`config.mk`:
```
export PLATFORM = asap7
export DESIGN_NAME = fpsub_seq
export DESIGN_NICKNAME = d
export VERILOG_FILES = /design/src/rtl/fpsub_seq.sv
export SDC_FILE = /design/constraint.sdc
export NUM_CORES = 1
export LEC_CHECK = 0
export BUFFER_PORTS_ARGS = -buffer_cell BUFx2_ASAP7_75t_R
export CAP_MARGIN = 30
export CORE_ASPECT_RATIO = 0.5
export CORE_MARGIN = 2
export CORE_UTILIZATION = 39
export CORNER = BC
export CTS_BUF_LIST = BUFx16f_ASAP7_75t_R
export DETAILED_ROUTE_END_ITERATION = 7
export PLACE_DENSITY_LB_ADDON = 0.15
export SLEW_MARGIN = 20
export SYNTH_ARGS = -nofsm -noshare
export SYNTH_HDL_FRONTEND = slang
export SYNTH_SLANG_ARGS = --single-unit
```
`constraint.sdc`:
```
# times in ps, capacitances in fF
create_clock -name clk -period 814 [get_ports clk]
set_input_delay 162.8 -clock clk [delete_from_list [all_inputs] [get_ports clk]]
set_output_delay 162.8 -clock clk [all_outputs]
set_load 5 [all_outputs]
```
`src/rtl/fpsub_seq.sv`:
```
// Multi-cycle IEEE-754 single-precision subtractor, S = A - B.
// No denormals (exp=0 reads as zero), truncating alignment, and one-bit-per-cycle
// alignment and normalisation. Operands enter on a start/ready handshake, and the
// result is held after a one-cycle done pulse.
module fpsub_seq #(
    parameter int SHIFT_CAP = 26
) (
    input  logic        clk,
    input  logic        reset,
    input  logic        start,
    input  logic [31:0] A,
    input  logic [31:0] B,
    output logic        ready,
    output logic        done,
    output logic [31:0] S
);

    localparam logic [31:0] QNAN = 32'hFFC00000;

    typedef enum logic [2:0] {
        ST_IDLE, ST_UNPACK, ST_ALIGN, ST_ADD, ST_NORM, ST_DONE
    } state_t;

    state_t      r_state, w_state_next;
    logic [31:0] r_a, r_b;            // r_b already carries the inverted sign
    logic        r_big_s, r_sml_s, r_sign;
    logic [23:0] r_big_m, r_sml_m, r_mag;
    logic [7:0]  r_exp, r_cnt;
    logic [31:0] r_s;

    // Operand classification during UNPACK
    logic       w_sa, w_sb, w_a_nan, w_b_nan, w_a_inf, w_b_inf, w_a_zero, w_b_zero;
    logic [7:0] w_ea, w_eb, w_d, w_cnt_init;
    logic       w_a_big;
    assign w_sa       = r_a[31];
    assign w_sb       = r_b[31];
    assign w_ea       = r_a[30:23];
    assign w_eb       = r_b[30:23];
    assign w_a_nan    = (w_ea == 8'hFF) && (r_a[22:0] != 23'd0);
    assign w_b_nan    = (w_eb == 8'hFF) && (r_b[22:0] != 23'd0);
    assign w_a_inf    = (w_ea == 8'hFF) && (r_a[22:0] == 23'd0);
    assign w_b_inf    = (w_eb == 8'hFF) && (r_b[22:0] == 23'd0);
    assign w_a_zero   = (w_ea == 8'd0);
    assign w_b_zero   = (w_eb == 8'd0);
    assign w_a_big    = (w_ea >= w_eb);
    assign w_d        = w_a_big ? (w_ea - w_eb) : (w_eb - w_ea);
    assign w_cnt_init = (w_d > 8'(SHIFT_CAP)) ? 8'(SHIFT_CAP) : w_d;

    logic        w_spec_hit;
    logic [31:0] w_spec_res;

    // Special-operand resolution, in priority order: NaN, infinities, zeros
    always_comb begin
        w_spec_hit = 1'b1;
        w_spec_res = 32'd0;
        if (w_a_nan || w_b_nan)
            w_spec_res = QNAN;
        else if (w_a_inf && w_b_inf)
            w_spec_res = (w_sa != w_sb) ? QNAN : {w_sa, 8'hFF, 23'd0};
        else if (w_a_inf)
            w_spec_res = {w_sa, 8'hFF, 23'd0};
        else if (w_b_inf)
            w_spec_res = {w_sb, 8'hFF, 23'd0};
        else if (w_a_zero && w_b_zero)
            w_spec_res = {w_sa & w_sb, 31'd0};
        else if (w_a_zero)
            w_spec_res = r_b;
        else if (w_b_zero)
            w_spec_res = r_a;
        else
            w_spec_hit = 1'b0;
    end

    // Signed-magnitude add in a 26-bit two's-complement datapath
    logic [25:0] w_big_v, w_sml_v, w_sum, w_abs;
    logic        w_sum_zero, w_carry, w_add_ovf, w_add_norm;
    logic [23:0] w_add_mag;
    logic [8:0]  w_add_exp;
    assign w_big_v    = r_big_s ? (26'd0 - {2'b00, r_big_m}) : {2'b00, r_big_m};
    assign w_sml_v    = r_sml_s ? (26'd0 - {2'b00, r_sml_m}) : {2'b00, r_sml_m};
    assign w_sum      = w_big_v + w_sml_v;
    assign w_abs      = w_sum[25] ? (26'd0 - w_sum) : w_sum;
    assign w_sum_zero = (w_abs == 26'd0);
    assign w_carry    = w_abs[24];
    assign w_add_mag  = w_carry ? w_abs[24:1] : w_abs[23:0];
    assign w_add_exp  = {1'b0, r_exp} + {8'd0, w_carry};
    assign w_add_ovf  = (w_add_exp == 9'd255);
    assign w_add_norm = w_add_mag[23];

    // One normalisation step per NORM cycle
    logic [23:0] w_norm_mag;
    logic [7:0]  w_norm_exp;
    logic        w_norm_flush, w_norm_ok;
    assign w_norm_mag   = r_mag << 1;
    assign w_norm_exp   = r_exp - 8'd1;
    assign w_norm_flush = (w_norm_exp == 8'd0);
    assign w_norm_ok    = w_norm_mag[23];

    // State register
    always_ff @(posedge clk) begin
        if (reset) r_state <= ST_IDLE;
        else       r_state <= w_state_next;
    end

    // Next-state logic
    always_comb begin
        w_state_next = r_state;
        case (r_state)
            ST_IDLE:   if (start) w_state_next = ST_UNPACK;
            ST_UNPACK: begin
                if (w_spec_hit)        w_state_next = ST_DONE;
                else if (w_d != 8'd0)  w_state_next = ST_ALIGN;
                else                   w_state_next = ST_ADD;
            end
            ST_ALIGN:  if (r_cnt == 8'd1) w_state_next = ST_ADD;
            ST_ADD: begin
                if (w_sum_zero || w_add_ovf || w_add_norm) w_state_next = ST_DONE;
                else                                       w_state_next = ST_NORM;
            end
            ST_NORM:   if (w_norm_flush || w_norm_ok) w_state_next = ST_DONE;
            ST_DONE:   w_state_next = ST_IDLE;
            default:   w_state_next = ST_IDLE;
        endcase
    end

    // Handshake outputs decoded from state
    always_comb begin
        ready = (r_state == ST_IDLE);
        done  = (r_state == ST_DONE);
    end

    assign S = r_s;

    // Datapath registers: capture, unpack, align, add, normalise
    always_ff @(posedge clk) begin
        if (reset) begin
            r_a     <= 32'd0;
            r_b     <= 32'd0;
            r_big_s <= 1'b0;
            r_sml_s <= 1'b0;
            r_big_m <= 24'd0;
            r_sml_m <= 24'd0;
            r_sign  <= 1'b0;
            r_mag   <= 24'd0;
            r_exp   <= 8'd0;
            r_cnt   <= 8'd0;
            r_s     <= 32'd0;
        end else begin
            case (r_state)
                ST_IDLE: begin
                    if (start) begin
                        r_a <= A;
                        r_b <= {~B[31], B[30:0]};
                    end
                end
                ST_UNPACK: begin
                    if (w_spec_hit) begin
                        r_s <= w_spec_res;
                    end else begin
                        r_big_s <= w_a_big ? w_sa : w_sb;
                        r_sml_s <= w_a_big ? w_sb : w_sa;
                        r_big_m <= w_a_big ? {1'b1, r_a[22:0]} : {1'b1, r_b[22:0]};
                        r_sml_m <= w_a_big ? {1'b1, r_b[22:0]} : {1'b1, r_a[22:0]};
                        r_exp   <= w_a_big ? w_ea : w_eb;
                        r_cnt   <= w_cnt_init;
                    end
                end
                ST_ALIGN: begin
                    r_sml_m <= r_sml_m >> 1;
                    r_cnt   <= r_cnt - 8'd1;
                end
                ST_ADD: begin
                    r_sign <= w_sum[25];
                    r_mag  <= w_add_mag;
                    r_exp  <= w_add_exp[7:0];
                    if (w_sum_zero)      r_s <= 32'd0;
                    else if (w_add_ovf)  r_s <= {w_sum[25], 8'hFF, 23'd0};
                    else if (w_add_norm) r_s <= {w_sum[25], w_add_exp[7:0], w_add_mag[22:0]};
                end
                ST_NORM: begin
                    r_mag <= w_norm_mag;
                    r_exp <= w_norm_exp;
                    if (w_norm_flush)   r_s <= {r_sign, 31'd0};
                    else if (w_norm_ok) r_s <= {r_sign, w_norm_exp, w_norm_mag[22:0]};
                end
                default: ;
            endcase
        end
    end

endmodule

```
==> flow_summary.ini, run 1 <==
[outcome]
status = finished, final reports clean

[hold_path]
hp-class = flop to flop
min-delay-start = S[31]

[placement]
dp_hpwl_mm = 5.009
place_congestion = 0.5837
portBuffers = 100

[synthesis]
synth_fp_nets = 1938
ys_warn_count = 1
syn_area_per_cell_um2 = 0.1262
synth.lib_cells_used.distinct = 46
seq_area_frac_synth = 0.2336
yosys_register_bits = 189
synth-main-ff-cell = DFFHQNx1
syn_inst = 1869
synthArstFlopShare = 0
netlist_area_um2 = 235.9

[clocking]
cts_resized = 0
cts_tree = done
clk_pin_slew_ps = 13
cts_hold_buf = 0
ctsLongestPathBuffers = 2
ctsRootBufferMaster = BUFx16f
clock_sinks = 189
cts_setup_buffers = 0
cts_buffers = 17
clock_latency_ps = 53
htreeDepth = 4

[layout]
multi_input_area_um2 = 163.2
nNetsFinal = 1911
seq_area_um2 = 55.11
area_delta_synth_final_pct = 4.239
drive_gt1_frac = 0.4226
diodes = 0
fill_cells = 2890

[setup_path]
worstSetupStartpoint = r_big_m[6]
rr_worst_depth = 21
r2r_end = S[7]
worstSetupEndpoint = S[7]
end_kind = flop
crit_path_max_fanout = 29
start_kind = flop
cp.arrival_ps = 766
crit_family = compound AO/OA/AOI/OAI gates
cp.required_ps = 848
reg2reg_from = r_big_m[6]
cp.buffers_inverters = 3
slowest_delay_ps = 60
r2r_setup_slack_ps = 81
crit_type = flop to flop
path_depth = 21
critPathSlowestCell = AND4x1
worstPathCellList = AND4x1 > AOI21x1 > OR3x1 > AND3x1 > OR4x1 > OR4x1 > OA211x2 > OA21x2 > OR3x1 > AND2x2 > MAJx2 > MAJx2 > FAx1 > BUFx3 > INVx1 > AOI21x1 > OAI21x1 > BUFx3 > OA21x2 > OA211x2 > AOI211x1

[floorplan]
die_h_um = 21.39
rows = 63
io_pins = 101
die_area_um2 = 829.7
core_um2 = 590.6
dieWidth_um = 38.78
initial_core_util = 0.3995

[global_routing]
grt_pass1_wl_mm = 9.436
grt_max_degree = 75
grt.overflow.total = 0
first_global_vias = 15280
grt_usage = 0.09085

[detailed_routing]
num_vias = 18370
viasPerCell = 9.127
wire_per_inst_um = 3.262
remaining_drc_errors = 0
drt_wl_total_mm = 6.567
drt-pass1-iter-count = 4
drtIter0Drc = 581
drtAntennaViolNets = 0

[flow_run]
cap_violations = 0

[sta]
finalSetupTns_ps = 0
finalHoldViolCount = 0
grt_setup_unrepaired = false
skew_ps = 8.338
setup_viol = 0
period_share = 0.9000
slew_headroom = 0.4256
slew_viol_final = 0
tightestPinTransition_ps = 183.8
period_minus_slack_ps = 732.6
fmax_mhz = 1365
## layer usage
metal,GRT usage,wire (um),vias to the layer above
M1,-,-,6814
M2,0.2320,2877,10420
M3,0.1680,2968,990
M4,0.02275,546,147
M5,0.01837,174,4
M6,0,0,0
M7,0,0,-
## placed cells by master (no fill, tap or decap), drive strengths merged, types with 3 or more instances in the layout
cell     count
XNOR2       88
OAI21       27
AND5        21
AOI221       6
OA221        6
AOI211      58
NOR3        13
OA31         7
AOI22        4
OA211      158
MAJ         21
OA222       22
OAI22       27
BUF        140
NOR2        68
CKINVDC      3
AO22         5
OA22        50
AND4        42
NAND2      132
DFFHQN     189
AO31        16
NAND3       15
AO21       147
OR2         52
OR4         26
INV        124
OA21        86
XOR2        34
AO32         9
OR5          5
AND2        73
AO221       10
AOI21       37
OR3         61
AND3        61
AO211        8
## logic make-up after synthesis
family,count (synthesis),synth area share
AOI/OAI and AO/OA,685,0.3668
xor gates and xnor gates,122,0.08299
adders and majority gates,23,0.01341
buffers and inverters,281,0.07520
and+or+nand+nor,569,0.2280
DFF,189,0.2336
## per-stage QoR
| stage | hold slack (ps) | setup WS [ps] | area, um2 | instances | utilization |
|---|---|---|---|---|---|
| 6_report | 40.68 | 81.41 | 246.0 | 2013 | 0.4164 |
| 5_1_grt | 42.28 | 66.79 | 246.0 | 2013 | 0.4164 |
| 4_1_cts | 40.99 | 99.65 | 246.0 | 2013 | 0.4164 |
| 3_5_place_dp | 40.23 | 106.1 | 238.3 | 1981 | 0.4034 |
| 3_3_place_gp | 40.58 | 110.0 | 236.8 | 1976 | 0.4010 |
| 2_1_floorplan | 39.04 | 217.9 | 235.9 | 1869 | - |
## worst min-delay path by stage
stage	to	cells after the start
floorplan	S[31]	1
global placement	S[20]	1
detailed placement	S[31]	1
CTS	S[31]	1
global route	S[6]	1
finish	S[31]	1
## area by class of cell
type | instances | share of cell area
clock buffers | 17 | 0.02217
repair buffers | 123 | 0.04256
inverters | 112 | 0.01998
multi-input cells | 1399 | 0.6633
well taps | 158 | 0.01873
flip-flops and latches | 189 | 0.2241
clock inverters | 15 | 0.009129
## worst register-to-register path, stage delays in order, from the launching register on
cell and delay, ps:
DFFHQNx1 56, AND4x1 61, AOI21x1 44, OR3x1 36, AND3x1 21, OR4x1 38
OR4x1 30, OA211x2 25, OA21x2 21, OR3x1 21, AND2x2 16, MAJx2 19
MAJx2 20, FAx1 27, BUFx3 37, INVx1 44, AOI21x1 24, OAI21x1 16
BUFx3 30, OA21x2 57, OA211x2 62, AOI211x1 11
## cells in the mapped netlist (27+ instances only)
master / instances / area (um2)
OAI21x1: 27 / 3.149
NOR2x1: 68 / 5.949
OR3x1: 60 / 5.249
OR2x2: 52 / 4.549
OA211x2: 158 / 18.43
XOR2x2: 34 / 5.453
AND2x2: 73 / 6.386
OA22x2: 50 / 7.290
DFFHQNx1: 189 / 55.11
INVx1: 112 / 4.899
OA21x2: 86 / 8.777
XNOR2x2: 87 / 13.95
NAND2x1: 132 / 11.55
AOI211x1: 58 / 10.15
AO21x1: 147 / 12.86
AND4x1: 41 / 4.184
OAI22x1: 27 / 3.937
AOI21x1: 37 / 4.316
BUFx2: 151 / 11.01
AND3x1: 59 / 5.161
## registers in the layout (all words and copies together) (netlist names), 3 cells and up
| signal | cells |
|---|---|
| r_exp | 8 |
| r_sml_m | 24 |
| r_b | 32 |
| r_cnt | 8 |
| r_a | 32 |
| r_state | 3 |
| S | 32 |
| r_mag | 23 |
| r_big_m | 24 |
Power of run 1 is not shown: default switching activity piles up to over one toggle a cycle in this logic, so the estimate is an artifact.
==> run 2, diff against run 1 <==
- CORE_UTILIZATION: 39 -> 63
- RECOVER_POWER: default -> 25
==> flow_summary.ini, run 2 (synthesis results as in run 1) <==
[setup_path]
worstPathCellList = AND4x1 > AOI21x1 > OR3x1 > AND3x1 > OR4x1 > OR4x1 > OA211x2 > OA21x2 > OR3x1 > AND2x2 > MAJx2 > MAJx2 > FAx1 > BUFx3 > INVx1 > BUFx3 > OR2x2 > OR3x1 > OA21x2 > OA21x2 > OA211x2 > AOI211x1
cp.buffers_inverters = 3
start_kind = flop
r2r_setup_slack_ps = 79
slowest_delay_ps = 61
crit_family = simple AND/OR/NAND/NOR gates
crit_path_max_fanout = 29
cp.arrival_ps = 768
reg2reg_from = r_big_m[6]
rr_worst_depth = 22
cp.required_ps = 847
critPathSlowestCell = AND4x1
r2r_end = S[5]
end_kind = flop
crit_type = flop to flop

[sta]
period_minus_slack_ps = 734.7
skew_ps = 6.516
fmax_mhz = 1361
grt_setup_unrepaired = false
finalHoldViolCount = 0
period_share = 0.9026
tightestPinTransition_ps = 347.4
slew_viol_final = 89
finalSetupTns_ps = 0
finalHoldWorstSlack_ps = 40.88
setup_viol = 0
slew_headroom = -0.08568

[clocking]
htreeDepth = 4
cts_setup_buffers = 0
clock_latency_ps = 52
ctsRootBufferMaster = BUFx16f
cts_tree = done
ctsLongestPathBuffers = 2
cts_hold_buf = 0
clk_pin_slew_ps = 11
cts_resized = 0
clock_sinks = 189
cts_buffers = 17

[global_routing]
grt_pass1_wl_mm = 9.006
grt.overflow.total = 0
grt_usage = 0.1243
first_global_vias = 16440
grt_max_degree = 95

[layout]
diodes = 0
seq_area_um2 = 55.11
final_common_cell = DFFHQNx1
area_delta_synth_final_pct = 3.572
nNetsFinal = 1913
drive_gt1_frac = 0.4203
layout_common_cells = DFFHQNx1 (189), OA211x2 (158), AO21x1 (147)
fill_cells = 1922
multi_input_area_um2 = 163.1

[detailed_routing]
wire_per_inst_um = 3.063
drt-pass1-iter-count = 5
wl_m2_mm = 2.097
drtIter0Drc = 707
remaining_drc_errors = 0
wl_m3_mm = 2.899
num_vias = 18900
drtAntennaViolNets = 0
wl_m4_um = 872
drt_wl_total_mm = 6.070
viasPerCell = 9.535

[floorplan]
core_um2 = 368.1
io_pins = 101
die_area_um2 = 554.7
die_h_um = 17.68
rows = 50
initial_core_util = 0.6409
dieWidth_um = 31.37

[placement]
place_congestion = 0.6261
dp_hpwl_mm = 4.643
portBuffers = 100

[outcome]
violations = slew limit
status = finished, violations left

[hold_path]
hp-class = flop to flop
whs_path_depth = 1
min_to = S[24]
min-delay-start = S[24]

[flow_run]
cap_violations = 0
## run 2: changes by cell type in the layout (fill, tap and decap cells not counted), moves of 2 or more
cell / before / now
BUFx10: 0 / 2
BUFx2: 100 / 102
CKINVDCx6p67: 2 / 0
INVx1: 111 / 115
INVx2: 3 / 5
INVx6: 5 / 2
## run 2: how the worst max path moves through the flow
stage | start | to | slack (ps) | cells past startpoint
floorplan | r_sml_m[1] | S[29] | 218 | 22
global placement | r_big_m[6] | S[29] | 114 | 21
detailed placement | r_big_m[6] | S[29] | 101 | 21
CTS | r_big_m[6] | S[29] | 100 | 21
global route | r_big_m[6] | S[6] | 71 | 22
finish | r_big_m[6] | S[5] | 79 | 22
## run 2: cell type report
cell class | instances | area share
repair buffers | 125 | 0.04355
clock inverters | 12 | 0.003460
flip-flops and latches | 189 | 0.2255
multi-input cells | 1399 | 0.6674
clock buffers | 19 | 0.02494
well taps | 126 | 0.01503
inverters | 112 | 0.02011
## run 2: metal layers
metal,share of wire,global-route usage
M2,0.35,0.2807
M3,0.48,0.2485
M4,0.14,0.04529
M5,0.030,0.02694
M6,0.0030,0.002276
M7,0,0
## run 2: metrics by stage
stage | instances | worst slack, ps | utilization | area [um2]
after detailed placement | 1950 | 100.7 | 0.6443 | 237.2
after global routing | 1982 | 70.80 | 0.6638 | 244.4
final | 1982 | 79.26 | 0.6638 | 244.4
after floorplan | 1869 | 217.9 | - | 235.9
after CTS | 1981 | 99.86 | 0.6632 | 244.1
after global placement | 1944 | 113.7 | 0.6406 | 235.8
Power of run 2 is left out for the same reason.
